[config.mk]
export PLATFORM = asap7
export DESIGN_NAME = vga_sync_decoder
export DESIGN_NICKNAME = d
export VERILOG_FILES = /design/src/rtl/vga_pkg.sv /design/src/rtl/sync_edge_det.sv /design/src/rtl/vga_sync_decoder.sv
export SDC_FILE = /design/constraint.sdc
export NUM_CORES = 1
export LEC_CHECK = 0
export BUFFER_PORTS_ARGS = -buffer_cell BUFx2_ASAP7_75t_R
export CORE_MARGIN = 3
export CORE_UTILIZATION = 64
export CORNER = WC
export DETAILED_ROUTE_END_ITERATION = 8
export GPL_ROUTABILITY_DRIVEN = 0
export PLACE_DENSITY = 0.91
export SETUP_SLACK_MARGIN = 30.0
export SLEW_MARGIN = 20
export SYNTH_ARGS = -nofsm -noshare
export SYNTH_HDL_FRONTEND = slang
export SYNTH_SLANG_ARGS = --single-unit
[constraint.sdc]
# times in ps, capacitances in fF
create_clock -name clk -period 1353 [get_ports clk]
set_input_delay 202.95 -clock clk [delete_from_list [all_inputs] [get_ports clk]]
set_output_delay 202.95 -clock clk [all_outputs]
set_load 0.5 [all_outputs]
[src/rtl/vga_pkg.sv]
// Shared definitions for the VGA sync path: counter width, decoder states and
// the 640x480 raster constants used by the generator and the decoder.
package vga_pkg;

  localparam int CW_DEF = 11;

  typedef enum logic [1:0] {
    ST_SEARCH = 2'd0,
    ST_TRACK  = 2'd1,
    ST_LOCKED = 2'd2
  } state_t;

  localparam int H_TOTAL = 800;
  localparam int H_SYNC  = 96;
  localparam int V_TOTAL = 525;
  localparam int V_SYNC  = 2;

endpackage

[src/rtl/sync_edge_det.sv]
// Brings one sync input into the clk domain and reports its leading/trailing
// edges, judged against the level last seen on a pixel strobe.
module sync_edge_det import vga_pkg::*; #(
  parameter bit SYNC_POL = 1'b1
) (
  input  logic clk,
  input  logic rst,
  input  logic pix_en,
  input  logic din,
  output logic rise,
  output logic fall
);

  logic [1:0] sync_pipe;
  logic       act;
  logic       prev;

  // Synchroniser runs every clk; only the edge reference waits for pix_en.
  always_ff @(posedge clk) begin
    if (rst) begin
      sync_pipe <= '0;
      prev      <= 1'b0;
    end else begin
      sync_pipe <= {sync_pipe[0], din};
      if (pix_en) prev <= act;
    end
  end

  assign act  = (sync_pipe[1] == SYNC_POL);
  assign rise = pix_en & act & ~prev;
  assign fall = pix_en & ~act & prev;

endmodule

[src/rtl/vga_sync_decoder.sv]
// Receive-side VGA timing checker: measures line/pulse/frame lengths, tracks
// pixel and line position, and declares lock after repeated identical frames.
module vga_sync_decoder import vga_pkg::*; #(
  parameter int CW          = CW_DEF,
  parameter bit SYNC_POL    = 1'b1,
  parameter int LOCK_FRAMES = 2
) (
  input  logic          clk,
  input  logic          rst,
  input  logic          pix_en,
  input  logic          hs_in,
  input  logic          vs_in,
  output logic [CW-1:0] h_pos,
  output logic [CW-1:0] v_pos,
  output logic [CW-1:0] line_len,
  output logic [CW-1:0] hs_width,
  output logic [CW-1:0] frame_lines,
  output logic          locked,
  output logic          err
);

  localparam int NUM_SYNC = 2;
  localparam int MW = (LOCK_FRAMES < 1) ? 1 : $clog2(LOCK_FRAMES + 1);
  localparam logic [CW-1:0] CNT_MAX = '1;

  logic [NUM_SYNC-1:0] sync_raw, rise, fall;
  logic                hs_rise, hs_fall, vs_rise;
  logic                unused_vs_fall;

  assign sync_raw = {vs_in, hs_in};

  for (genvar i = 0; i < NUM_SYNC; i++) begin : g_sync
    sync_edge_det #(.SYNC_POL(SYNC_POL)) u_det (
      .clk    (clk),
      .rst    (rst),
      .pix_en (pix_en),
      .din    (sync_raw[i]),
      .rise   (rise[i]),
      .fall   (fall[i])
    );
  end

  assign hs_rise        = rise[0];
  assign hs_fall        = fall[0];
  assign vs_rise        = rise[1];
  assign unused_vs_fall = fall[1];

  logic          h_sat, v_sat, timeout;
  logic [CW-1:0] line_len_new, frame_lines_new;

  assign h_sat   = (h_pos == CNT_MAX);
  assign v_sat   = (v_pos == CNT_MAX);
  assign timeout = h_sat | v_sat;

  // Values the measurement registers take this strobe; the FSM judges these.
  assign line_len_new    = hs_rise ? h_pos + CW'(1) : line_len;
  assign frame_lines_new = vs_rise ? v_pos : frame_lines;

  always_ff @(posedge clk) begin
    if (rst) begin
      h_pos       <= '0;
      v_pos       <= '0;
      line_len    <= '0;
      hs_width    <= '0;
      frame_lines <= '0;
    end else if (pix_en) begin
      if (hs_rise) begin
        h_pos    <= '0;
        line_len <= line_len_new;
      end else if (!h_sat) begin
        h_pos <= h_pos + CW'(1);
      end
      if (hs_fall) hs_width <= h_pos + CW'(1);
      // VS outranks a coincident HS so frame_lines sees the pre-increment count.
      if (vs_rise) begin
        v_pos       <= '0;
        frame_lines <= v_pos;
      end else if (hs_rise && !v_sat) begin
        v_pos <= v_pos + CW'(1);
      end
    end
  end

  state_t        state, state_nxt;
  logic [MW-1:0] match_cnt, match_nxt;
  logic          ref_valid, rvalid_nxt;
  logic [CW-1:0] ref_line, ref_line_nxt;
  logic [CW-1:0] ref_frame, ref_frame_nxt;
  logic          err_nxt;

  always_ff @(posedge clk) begin
    if (rst) begin
      state     <= ST_SEARCH;
      match_cnt <= '0;
      ref_valid <= 1'b0;
      ref_line  <= '0;
      ref_frame <= '0;
      locked    <= 1'b0;
      err       <= 1'b0;
    end else begin
      state     <= state_nxt;
      match_cnt <= match_nxt;
      ref_valid <= rvalid_nxt;
      ref_line  <= ref_line_nxt;
      ref_frame <= ref_frame_nxt;
      locked    <= (state_nxt == ST_LOCKED);
      err       <= err_nxt;
    end
  end

  always_comb begin
    state_nxt     = state;
    match_nxt     = match_cnt;
    rvalid_nxt    = ref_valid;
    ref_line_nxt  = ref_line;
    ref_frame_nxt = ref_frame;
    err_nxt       = 1'b0;
    if (pix_en) begin
      if (timeout) begin
        err_nxt       = (state == ST_LOCKED);
        state_nxt     = ST_SEARCH;
        match_nxt     = '0;
        rvalid_nxt    = 1'b0;
        ref_line_nxt  = '0;
        ref_frame_nxt = '0;
      end else begin
        case (state)
          ST_SEARCH: begin
            if (vs_rise) begin
              state_nxt  = ST_TRACK;
              match_nxt  = '0;
              rvalid_nxt = 1'b0;
            end
          end
          ST_TRACK: begin
            if (vs_rise) begin
              ref_line_nxt  = line_len_new;
              ref_frame_nxt = frame_lines_new;
              rvalid_nxt    = 1'b1;
              if (ref_valid && line_len_new == ref_line &&
                  frame_lines_new == ref_frame) begin
                match_nxt = match_cnt + MW'(1);
                if (match_nxt == MW'(LOCK_FRAMES)) state_nxt = ST_LOCKED;
              end else begin
                match_nxt = '0;
              end
            end
          end
          ST_LOCKED: begin
            if ((hs_rise && line_len_new != ref_line) ||
                (vs_rise && frame_lines_new != ref_frame)) begin
              err_nxt       = 1'b1;
              state_nxt     = ST_TRACK;
              match_nxt     = '0;
              rvalid_nxt    = 1'b1;
              ref_line_nxt  = line_len_new;
              ref_frame_nxt = frame_lines_new;
            end
          end
          default: state_nxt = ST_SEARCH;
        endcase
      end
    end
  end

endmodule

Word level (Yosys, flattened, before mapping)
Cells that the tools add are included.
{"block": "classes", "add_sub_neg": 3, "n_eq_ne": 14, "mux": 36, "bitwise": 11, "reduce_logical": 18}
{"operator": "$mux W11", "n": 12}
{"operator": "$pmux W11 S2", "n": 2}
{"operator": "$mux W2", "n": 12}
{"operator": "$add A11 B1 Y11 const B", "n": 2}
{"operator": "$eq A11 B11 Y1", "n": 2}
{"operator": "$eq A11 B11 Y1 const B", "n": 2}
{"operator": "$ne A11 B11 Y1", "n": 2}
{"operator": "$pmux W2 S3", "n": 2}
{"operator": "$reduce_and A2 Y1", "n": 4}
{"operator": "$mux W1", "n": 7}
{"operator": "$and A1 B1 Y1", "n": 6}
{"operator": "$eq A2 B2 Y1 const B", "n": 3}
{"operator": "$ne A3 B3 Y1 const B", "n": 2}
{"operator": "$logic_and A1 B1 Y1", "n": 5}
{"operator": "$reduce_and A5 Y1", "n": 1}
{"operator": "$not A1 Y1", "n": 4}
{"operator": "$reduce_and A4 Y1", "n": 1}
{"operator": "$reduce_bool A4 Y1", "n": 1}
{"operator": "$ne A3 B2 Y1 const B", "n": 1}
{"operator": "$pmux W1 S3", "n": 1}
{"operator": "$reduce_bool A3 Y1", "n": 1}
{"operator": "$add A2 B1 Y2 const B", "n": 1}
{"operator": "$eq A2 B1 Y1 const B", "n": 1}
{"operator": "$logic_not A2 Y1", "n": 1}
{"operator": "other kinds (6)", "n": 6}
{"block": "word_totals", "ff_bits": 90, "in_bits": 5, "out_inout_bits": 57, "word_cells": 98}

Depth between registers and ports, before layout
Gate-level depths: netlist (run 1).
{"block": "depth", "depth_word": 12, "mapped_depth": 13, "mapped_depth_nobuf": 9}

By module
A second synthesis (run 1) with hierarchy kept.
{"block": "hier_totals", "cells_unflattened": 657, "hier_area_um2": 78.105}
{"mod": "vga_sync_decoder", "n_inst": 1, "cells_each": 631, "area_each_um2": 74.693, "seq_area_each_um2": 24.494}
{"mod": "sync_edge_det", "n_inst": 2, "cells_each": 13, "area_each_um2": 1.706, "seq_area_each_um2": 0.875}

Worst setup path before layout (run 1)
OpenSTA, ideal clock, no wires.
{"block": "synth_path", "kind": "input to register", "start": "input pix_en", "end": "register ref_frame[2]", "setup_ps": 28.2, "arrival_ps": 713.8, "t_required_ps": 1324.8, "slack_ps": 611.1, "path_stages": 12, "n_path_buf": 3, "cell_sequence": "INVx1 > BUFx3 > OR3x1 > BUFx2 > OA31x2 > XOR2x2 > AOI211x1 > AOI211x1 > OR5x1 > NAND2x2 > BUFx12f > OA21x2"}
{"block": "synth_between", "elab_chain_cells": 8, "word_cells_on_any_way": 18, "cone_classes": "4 x eq/ne; 6 x mux; 4 x bitwise; 4 x reduce/logical"}
{"element": "start, declared", "line_no": "vga_sync_decoder.sv:10", "rtl": "input logic pix_en,"}
{"element": "$and A1 B1 Y1 (2 in series)", "line_no": "sync_edge_det.sv:30", "rtl": "assign rise = pix_en & act & ~prev;"}
{"element": "$mux W11, on equally long branches"}
{"element": "$ne A11 B11 Y1, on equally long branches", "line_no": "vga_sync_decoder.sv:150, vga_sync_decoder.sv:151"}
{"element": "$logic_and A1 B1 Y1, on equally long branches", "line_no": "vga_sync_decoder.sv:150, vga_sync_decoder.sv:151"}
{"element": "$logic_or A1 B1 Y1", "line_no": "vga_sync_decoder.sv:150", "rtl": "if ((hs_rise && line_len_new != ref_line) ||"}
{"element": "$ne A3 B2 Y1 (no line)"}
{"element": "$reduce_and A4 Y1 (no line)"}
{"element": "end signal, assigned", "line_no": "vga_sync_decoder.sv:105", "rtl": "ref_frame <= ref_frame_nxt;"}
{"element": "end, declared", "line_no": "vga_sync_decoder.sv:88", "rtl": "logic [CW-1:0] ref_frame, ref_frame_nxt;"}
Parallel ways exist; a longest one is shown, timed or not. The select of a mux whose other input is x is not followed.
A chain may end at the register's enable or synchronous reset.

Worst setup path in the final report (run 1)
{"block": "layout_path", "start": "input pix_en", "end": "register ref_frame[4]"}
Same word-level chain as after synthesis.

==> flow_metrics.py, run 1 <==
metrics = {
    "outcome": {
        "status": "complete, no violations",
    },
    "routing": {
        "drc": 0,
        "drt-total-wl_mm": 1.62,
        "wl_per_cell_microns": 2.19,
        "drt_iter0_drc": 134,
        "vias_per_cell": 7.62,
        "drt-pass1-iter-count": 4,
        "num_vias": 5626,
        "ant_nets": 0,
    },
    "synth": {
        "ys_seq_area_share_pct": 33.6,
        "yosys_most_used_dff": "DFFHQNx1",
        "yosys.area_share.simple_pct": 26.1,
        "yosysUniqueCellTypes": 40,
        "synthAdderAreaFrac_pct": 0,
        "ys_ff_latch": 90,
        "synth_compound_area_share_pct": 24.7,
        "async_reset_ff_share_pct": 0,
        "netlist_area_sq_um": 78.1,
        "syn_inst": 645,
        "synth_nets": 650,
        "synth_comb_area_leader": "simple AND/OR/NAND/NOR gates",
        "avgSynthCellArea_sq_um": 0.121,
        "synth_xor_area_share_pct": 4.33,
        "yosys_warnings": 1,
    },
    "placement": {
        "hpwl_mm": 1.22,
        "dp_cells": 723,
        "placed_area_sq_um": 79.9,
        "portBuffers": 61,
        "dpl_worst_slack_ps": 308,
    },
    "worst_setup_path": {
        "crit_path_max_incr_delay_ps": 145,
        "critPathMaxFanout": 24,
        "reg2reg_from": "g_sync[0].u_det.prev",
        "r2r_cells": 10,
        "crit_path_end_kind": "register",
        "worst-setup-path-type": "in2reg",
        "cp.arrival_ps": 1054,
        "cp_cell_sequence": "BUFx2, INVx1, OR3x1, OA31x2, XOR2x2, AOI211x1, AOI211x1, OR5x1, NAND2x2, BUFx2, OAI21x1",
        "slowest_stage": "OR3x1",
        "cp.required_ps": 1441,
        "startpoint_type": "input pin",
        "startpoint": "pix_en",
    },
    "die": {
        "die_height_microns": 17.0,
        "die_w_microns": 17.0,
        "placementRows": 40,
        "coreArea_sq_um": 119,
        "io_pins": 62,
        "initial_core_util_pct": 65.6,
        "dieArea_sq_um": 291,
    },
    "final_layout": {
        "n_antenna_cell": 0,
        "fin_nets": 659,
        "design_area_sq_um": 81.5,
        "fill_cells": 605,
        "layout.cells.non_filler": 738,
        "syn_to_final_growth_pct": 4.37,
        "layout-drive-gt1-share_pct": 35.0,
    },
    "grt": {
        "grt_usage_pct": 6.72,
        "grt_pass1_vias": 5251,
        "overflow": 0,
        "grt_pass1_wl_mm": 2.58,
        "grt_max_degree": 38,
    },
    "clock_network": {
        "h-tree-depth": 3,
        "clk_path_buf_depth": 2,
        "cts-root-buf": "BUFx4",
        "cts_made_buffers": 9,
        "clkTransAtPathRegs_ps": 40,
        "cts_tree": "done",
        "postCtsSetupBuffers": 0,
        "cts.repair.resized": 0,
        "clk_latency_ps": 96,
        "cts_hold_buf": 0,
        "clock_sinks": 90,
    },
    "timing": {
        "setup_violations": 0,
        "timing.final.ws_setup_ps": 387,
        "final_hold_viol_count": 0,
        "report.final.slew_viol_count": 0,
        "max_slew.worst_pin.slew_ps": 244,
        "post-route-period-util_pct": 71.4,
        "maxSlewHeadroom_pct": 23.6,
        "skew_ps": 6.83,
        "period_minus_slack_ps": 966,
        "grt_setup_unrepaired": "false",
        "clock.fmax_mhz": 1040,
        "fin_tns_setup_ps": 0,
        "hold-worst-slack_ps": 67.1,
    },
    "power_and_ir_drop": {
        "ir_worst_vdd_mv": 1.03,
        "p_per_area_nw_per_um2": 1430,
        "power.leakage_nw": 1130,
    },
    "worst_hold_path": {
        "min_from": "g_sync[1].u_det.sync_pipe[0]",
        "holdPathStages": 1,
        "worst_hold_path_type": "reg2reg",
    },
    "flow_run": {
        "drv_cap": 0,
    },
}
[cell families after synthesis]
| family | Yosys count |
|---|---|
| AOI/OAI and AO/OA | 167 |
| buffers and inverters | 146 |
| xor gates and xnor gates | 21 |
| and+or+nand+nor | 221 |
| DFF | 90 |
[cell usage in the layout (no fill, tap or decap), types with 5 or more instances in the layout]
cell	netlist	final
OR3x1	31	31
AND3x1	28	28
AOI21x1	5	5
BUFx2	56	67
AND2x2	32	32
BUFx4	0	9
OA211x2	30	30
OR4x1	6	6
OAI21x1	37	37
NAND2x1	32	32
OR2x2	40	40
INVx1	79	78
AND4x1	16	16
AO21x1	53	53
XNOR2x2	15	15
DFFHQNx1	90	90
XOR2x2	5	5
AO32x1	5	5
NOR2x1	24	24
OA21x2	13	13
[where the power goes]
| group | switching, mW | internal [mW] | leakage, nW | total, mW |
|---|---|---|---|---|
| clock | 0.0200 | 0.0166 | 28.2 | 0.0366 |
| sequential | 0.00139 | 0.0633 | 231 | 0.0649 |
| combinational | 0.00770 | 0.00640 | 868 | 0.0150 |
| total | 0.0291 | 0.0863 | 1130 | 0.117 |
[final cells by class]
class                   instances  area, sq um  share of cell area [%]
inverters                      79         3.47                    4.26
multi-input cells             409         43.1                    52.8
repair buffers                 65         4.74                    5.81
well taps                      80         2.33                    2.86
clock inverters                 1       0.0729                  0.0894
flip-flops and latches         90         26.2                    32.2
clock buffers                  14         1.59                    1.95
[cells in the mapped netlist (5+ instances only)]
cell type  instances  area share, %
XOR2x2             5            1.0
AO32x1             5           0.75
DFFHQNx1          90             34
AND3x1            28            3.1
BUFx2             56            5.2
BUFx3              8           0.90
OR3x1             31            3.5
AOI21x1            5           0.75
AND4x1            16            2.1
OR4x1              6           0.78
OA21x2            13            1.7
AO21x1            53            5.9
OR2x2             40            4.5
OA211x2           30            4.5
NAND2x1           32            3.6
AND2x2            32            3.6
OAI21x1           37            5.5
XNOR2x2           15            3.1
NOR2x1            24            2.7
INVx1             79            4.4
[state kept, by name (all words and copies together), names as in the netlist, 4 cells and up]
signal,cells
frame_lines,11
ref_frame,11
line_len,11
v_pos,11
g_sync.u_det.sync_pipe,4
ref_line,11
hs_width,11
h_pos,11
[critical path: cells and delay by family]
kind                      cells  cell delay (ps)
and+or+nand+nor               3              303
AOI/OAI and AO/OA             4              208
buffers and inverters         3              275
xor gates and xnor gates      1               46
[worst paths after layout]
check / to / slack (ps)
setup / recovery: ref_frame[4] / 387
setup reg to reg: ref_frame[4] / 512
hold reg to reg: g_sync[1].u_det.sync_pipe[1] / 67
hold / removal: g_sync[1].u_det.sync_pipe[1] / 67
[metal layers]
layer | wire (microns) | GRT usage (%) | up-vias
M1 | - | - | 2176
M2 | 542 | 14.4 | 2974
M3 | 835 | 14.2 | 414
M4 | 195 | 2.09 | 62
M5 | 46 | 1.67 | 0
M6 | 0 | 0 | 0
M7 | 0 | 0 | -
[through the flow]
stage / util, % / total power [mW]
after floorplan: - / 0.0810
after global placement: 67.1 / 0.0822
after detailed placement: 67.1 / 0.0824
after CTS: 68.5 / 0.116
after global routing: 68.5 / 0.119
final: 68.5 / 0.117
No activity file was read; power rests on OpenSTA's default activity.
==> run 2, diff against run 1 <==
- CORE_UTILIZATION: 64 -> 60
- PLACE_DENSITY: 0.91 -> 0.87
- clock period: 1353 -> 900 ps (I/O delays scaled with it)
==> run 2 against run 1 <==
Effect of this change: final area up 1.4%; via count up 0.37%; count of clock-buffer cells in the layout unchanged; die area up 4.3%; highest routed layer unchanged; sequential cell count unchanged; non-clock buffer count up 7; critical path type is now reg2reg; routed wire length up 1.4%; sequential share of layout area down 0.43 points; critical path depth down 1; global-route usage down 0.20 points.
==> flow_metrics.py, run 2 (synthesis gave the netlist of run 1 again) <==
metrics = {
    "outcome": {
        "status": "complete, no violations",
    },
    "worst_setup_path": {
        "cp.arrival_ps": 878,
        "worst-setup-path-type": "reg2reg",
        "cp.required_ps": 995,
        "crit_path_end_kind": "register",
        "startpoint_type": "register",
        "critPathMaxFanout": 19,
        "crit_path_max_incr_delay_ps": 146,
        "crit_buf_inv": 2,
        "slowest_stage": "DFFHQNx1",
        "cp_top_family": "simple AND/OR/NAND/NOR gates",
        "cp_cell_sequence": "INVx1, AND3x1, AO21x1, OA211x2, AND5x1, AOI211x1, OR5x1, NAND2x2, BUFx2, OAI21x1",
    },
    "timing": {
        "max_slew.worst_pin.slew_ps": 200,
        "fin_tns_setup_ps": 0,
        "grt_setup_unrepaired": "false",
        "timing.final.ws_setup_ps": 117,
        "setup_violations": 0,
        "clock.fmax_mhz": 1280,
        "skew_ps": 6.77,
        "maxSlewHeadroom_pct": 37.4,
        "post-route-period-util_pct": 87.0,
        "hold-worst-slack_ps": 61.2,
        "final_hold_viol_count": 0,
        "period_minus_slack_ps": 783,
        "report.final.slew_viol_count": 0,
    },
    "grt": {
        "grt_max_degree": 38,
        "grt_usage_pct": 6.52,
        "grt_pass1_wl_mm": 2.59,
        "overflow": 0,
        "grt_pass1_vias": 5206,
    },
    "routing": {
        "wl_per_cell_microns": 2.19,
        "drt_iter0_drc": 187,
        "drt-total-wl_mm": 1.64,
        "drt-pass1-iter-count": 4,
        "drc": 0,
        "vias_per_cell": 7.55,
        "num_vias": 5647,
        "ant_nets": 0,
    },
    "final_layout": {
        "fin_util_pct": 65.8,
        "layout-drive-gt1-share_pct": 35.7,
        "design_area_sq_um": 82.6,
        "final_cell_mix": "DFFHQNx1 (90), INVx1 (78), BUFx2 (74)",
        "syn_to_final_growth_pct": 5.79,
        "n_antenna_cell": 0,
        "final_common_cell": "DFFHQNx1",
        "fin_nets": 666,
    },
    "die": {
        "initial_core_util_pct": 62.2,
        "io_pins": 62,
        "placementRows": 41,
        "die_height_microns": 17.4,
        "dieArea_sq_um": 303,
        "coreArea_sq_um": 126,
        "die_w_microns": 17.4,
    },
    "placement": {
        "placed_area_sq_um": 80.4,
        "dpl_worst_slack_ps": 64.7,
        "hpwl_mm": 1.26,
        "portBuffers": 61,
    },
    "clock_network": {
        "cts.repair.resized": 0,
        "clkTransAtPathRegs_ps": 41,
        "clock_sinks": 90,
        "cts_hold_buf": 0,
        "cts_tree": "done",
        "clk_latency_ps": 98,
        "cts-root-buf": "BUFx4",
        "postCtsSetupBuffers": 0,
        "cts_made_buffers": 9,
        "h-tree-depth": 3,
        "clk_path_buf_depth": 2,
    },
    "worst_hold_path": {
        "worst_hold_path_type": "in2reg",
    },
    "power_and_ir_drop": {
        "ir_worst_vdd_mv": 1.28,
        "power.leakage_nw": 1150,
        "p_per_area_nw_per_um2": 2260,
    },
    "flow_run": {
        "drv_cap": 0,
    },
}
run 2: power by group:
group          total (mW)  switching (mW)  internal, mW  leakage, nW
combinational      0.0224          0.0117       0.00980          878
sequential         0.0973         0.00201        0.0951          231
clock              0.0672          0.0317        0.0355         40.5
total               0.187          0.0455         0.140         1150
run 2: area by class of cell:
cell class / count / area (sq um)
flip-flops and latches: 90 / 26.2
repair buffers: 72 / 5.25
inverters: 79 / 3.47
fillers: 625 / 42.9
multi-input cells: 409 / 43.1
well taps: 82 / 2.39
clock inverters: 2 / 0.146
clock buffers: 14 / 2.06
run 2: final timing paths:
path                                     start                           end  slack, ps  cells past startpoint
setup / recovery  g_sync[1].u_det.sync_pipe[1]                   ref_line[9]        117                     10
hold / removal                           vs_in  g_sync[1].u_det.sync_pipe[0]         61                      2
setup reg to reg  g_sync[1].u_det.sync_pipe[1]                   ref_line[9]        117                     10
hold reg to reg   g_sync[1].u_det.sync_pipe[0]  g_sync[1].u_det.sync_pipe[1]         72                      1
run 2: layer usage:
metal  GRT usage, %  vias to the layer above  wire length (microns)
M7                0                        -                      0
M1                -                     2190                      -
M6                0                        0                      0
M3             13.9                      420                    846
M2             13.8                     2979                    558
M5             1.59                        0                     40
M4             2.18                       58                    196
run 2: stage by stage:
stage	power, mW	instances
floorplan	0.121	645
CTS	0.187	748
global placement	0.123	732
detailed placement	0.124	732
finish	0.187	748
global route	0.191	748
==> run 3, diff against run 2 <==
- CAP_MARGIN: not set -> 0
- CORE_UTILIZATION: 60 -> 61
- CTS_BUF_LIST: not set -> BUFx8_ASAP7_75t_R
- PLACE_DENSITY: 0.87 -> 0.88
==> run 3 against run 2 <==
Effect of this change: routed wire length is 1.0% higher; setup slack better by 20 ps; sequential cell count stayed put; non-clock buffer count is 1 lower; utilization is 0.49 points higher; via count is 0.50% higher; worst hold slack better by 13 ps; critical endpoint is now ref_frame[7]; largest power group unchanged.
==> flow_metrics.py, run 3 (synthesis gave the netlist of run 1 again) <==
metrics = {
    "worst_setup_path": {
        "path_depth": 11,
        "startpoint_type": "register",
        "r2r_cells": 11,
        "cp.arrival_ps": 817,
        "r2r_slack_ps": 137,
        "slowest_stage": "DFFHQNx1",
        "worst-setup-path-type": "reg2reg",
        "crit_buf_inv": 3,
        "reg2reg_to": "ref_frame[7]",
        "crit_path_max_incr_delay_ps": 111,
        "cp_top_family": "buffers and inverters",
        "startpoint": "g_sync[0].u_det.prev",
        "cp_cell_sequence": "INVx1, OR3x1, BUFx2, NOR2x1, AO21x1, AOI211x1, AOI211x1, OR5x1, BUFx2, AO21x1, OAI21x1",
        "cp.required_ps": 954,
        "reg2reg_from": "g_sync[0].u_det.prev",
        "crit_path_end_kind": "register",
        "critPathMaxFanout": 22,
        "crit_end": "ref_frame[7]",
    },
    "final_layout": {
        "fin_nets": 665,
        "final_cell_mix": "DFFHQNx1 (90), INVx1 (79), BUFx2 (69)",
        "multi_input_comb_area_sq_um": 43.1,
        "n_antenna_cell": 0,
        "layout.cells.non_filler": 747,
        "fill_cells": 618,
        "layout-drive-gt1-share_pct": 35.5,
        "final_common_cell": "DFFHQNx1",
        "syn_to_final_growth_pct": 6.07,
        "regArea_sq_um": 26.2,
    },
    "clock_network": {
        "cts_tree": "done",
        "cts_hold_buf": 0,
        "cts_made_buffers": 9,
        "h-tree-depth": 3,
        "postCtsSetupBuffers": 0,
        "cts.repair.resized": 0,
        "cts-root-buf": "BUFx8",
        "clock_sinks": 90,
        "clk_latency_ps": 79,
        "clkTransAtPathRegs_ps": 27,
        "clk_path_buf_depth": 2,
    },
    "timing": {
        "post-route-period-util_pct": 84.8,
        "skew_ps": 5.11,
        "clock.fmax_mhz": 1310,
        "final_hold_viol_count": 0,
        "hold-worst-slack_ps": 73.8,
        "fin_tns_setup_ps": 0,
        "max_slew.worst_pin.slew_ps": 195,
        "grt_setup_unrepaired": "false",
        "report.final.slew_viol_count": 0,
        "maxSlewHeadroom_pct": 39.1,
        "period_minus_slack_ps": 763,
        "setup_violations": 0,
    },
    "power_and_ir_drop": {
        "p_per_area_nw_per_um2": 2290,
        "ir_worst_vdd_mv": 1.98,
        "power.leakage_nw": 1150,
    },
    "die": {
        "placementRows": 41,
        "coreArea_sq_um": 125,
        "dieArea_sq_um": 300,
        "io_pins": 62,
        "initial_core_util_pct": 62.5,
        "die_w_microns": 17.3,
        "die_height_microns": 17.3,
    },
    "grt": {
        "grt_pass1_wl_mm": 2.56,
        "grt_pass1_vias": 5145,
        "grt_max_degree": 38,
        "grt_usage_pct": 6.46,
        "overflow": 0,
    },
    "routing": {
        "drc": 0,
        "num_vias": 5675,
        "drt-total-wl_mm": 1.66,
        "vias_per_cell": 7.60,
        "drt-pass1-iter-count": 5,
        "drt_iter0_drc": 118,
        "wl_per_cell_microns": 2.22,
        "ant_nets": 0,
    },
    "placement": {
        "dp_cells": 731,
        "portBuffers": 61,
        "hpwl_mm": 1.26,
    },
    "outcome": {
        "status": "complete, no violations",
    },
    "worst_hold_path": {
        "worst_hold_path_type": "reg2reg",
    },
    "flow_run": {
        "drv_cap": 0,
    },
}
[run 3: cell types whose count changed in the layout (fill, tap and decap cells not counted)]
cell,before,now
BUFx2,74,69
BUFx24,2,0
BUFx3,0,1
BUFx4,9,0
BUFx4f,1,0
BUFx6f,0,1
BUFx8,0,12
INVx1,78,79
INVx2,1,2
INVx3,2,0
INVx5,0,2
[run 3: routing by layer]
layer  routed length (microns)  GRT usage [%]  share of wire (%)  vias to the layer above
M1                           -              -                  -                     2188
M2                         567           13.2                 34                     3038
M3                         843           13.7                 51                      384
M4                         181           2.04                 11                       65
M5                          66           2.33                4.0                        0
M6                           0              0                  0                        0
M7                           0              0                  0                        -
[run 3: worst min-delay path by stage]
| stage | from | end | slack [ps] | cells past startpoint |
|---|---|---|---|---|
| after floorplan | g_sync[0].u_det.sync_pipe[0] | g_sync[0].u_det.sync_pipe[1] | 72 | 1 |
| after global placement | g_sync[1].u_det.sync_pipe[0] | g_sync[1].u_det.sync_pipe[1] | 73 | 1 |
| after detailed placement | g_sync[0].u_det.sync_pipe[0] | g_sync[0].u_det.sync_pipe[1] | 73 | 1 |
| after CTS | g_sync[0].u_det.sync_pipe[0] | g_sync[0].u_det.sync_pipe[1] | 74 | 1 |
| after global routing | g_sync[0].u_det.sync_pipe[0] | g_sync[0].u_det.sync_pipe[1] | 78 | 1 |
| final | g_sync[0].u_det.sync_pipe[0] | g_sync[0].u_det.sync_pipe[1] | 74 | 1 |
[run 3: worst reg2reg max path, stage by stage, from the launching register on]
cell      delay [ps]
DFFHQNx1         111
INVx1             71
OR3x1             76
BUFx2             72
NOR2x1            30
AO21x1            49
AOI211x1          46
AOI211x1          49
OR5x1             87
BUFx2             74
AO21x1            60
OAI21x1           15
[run 3: where the power goes]
group / leakage, nW / internal, mW / switching, mW
clock: 44.2 / 0.0368 / 0.0325
combinational: 879 / 0.00983 / 0.0118
sequential: 231 / 0.0958 / 0.00199
[run 3: layout make-up]
type	count	share of cell area [%]
multi-input cells	409	52.0
flip-flops and latches	90	31.7
repair buffers	71	6.35
inverters	79	4.19
well taps	82	2.89
clock buffers	12	2.53
clock inverters	4	0.370
[run 3: stage by stage]
step | cell area (sq um) | setup WS [ps] | total power, mW | util (%)
after floorplan | 78.1 | 226 | 0.121 | -
after global placement | 80.4 | 91.3 | 0.123 | 64.4
after detailed placement | 80.4 | 75.3 | 0.124 | 64.4
after CTS | 82.8 | 147 | 0.190 | 66.3
after global routing | 82.8 | 112 | 0.194 | 66.3
final | 82.8 | 137 | 0.190 | 66.3
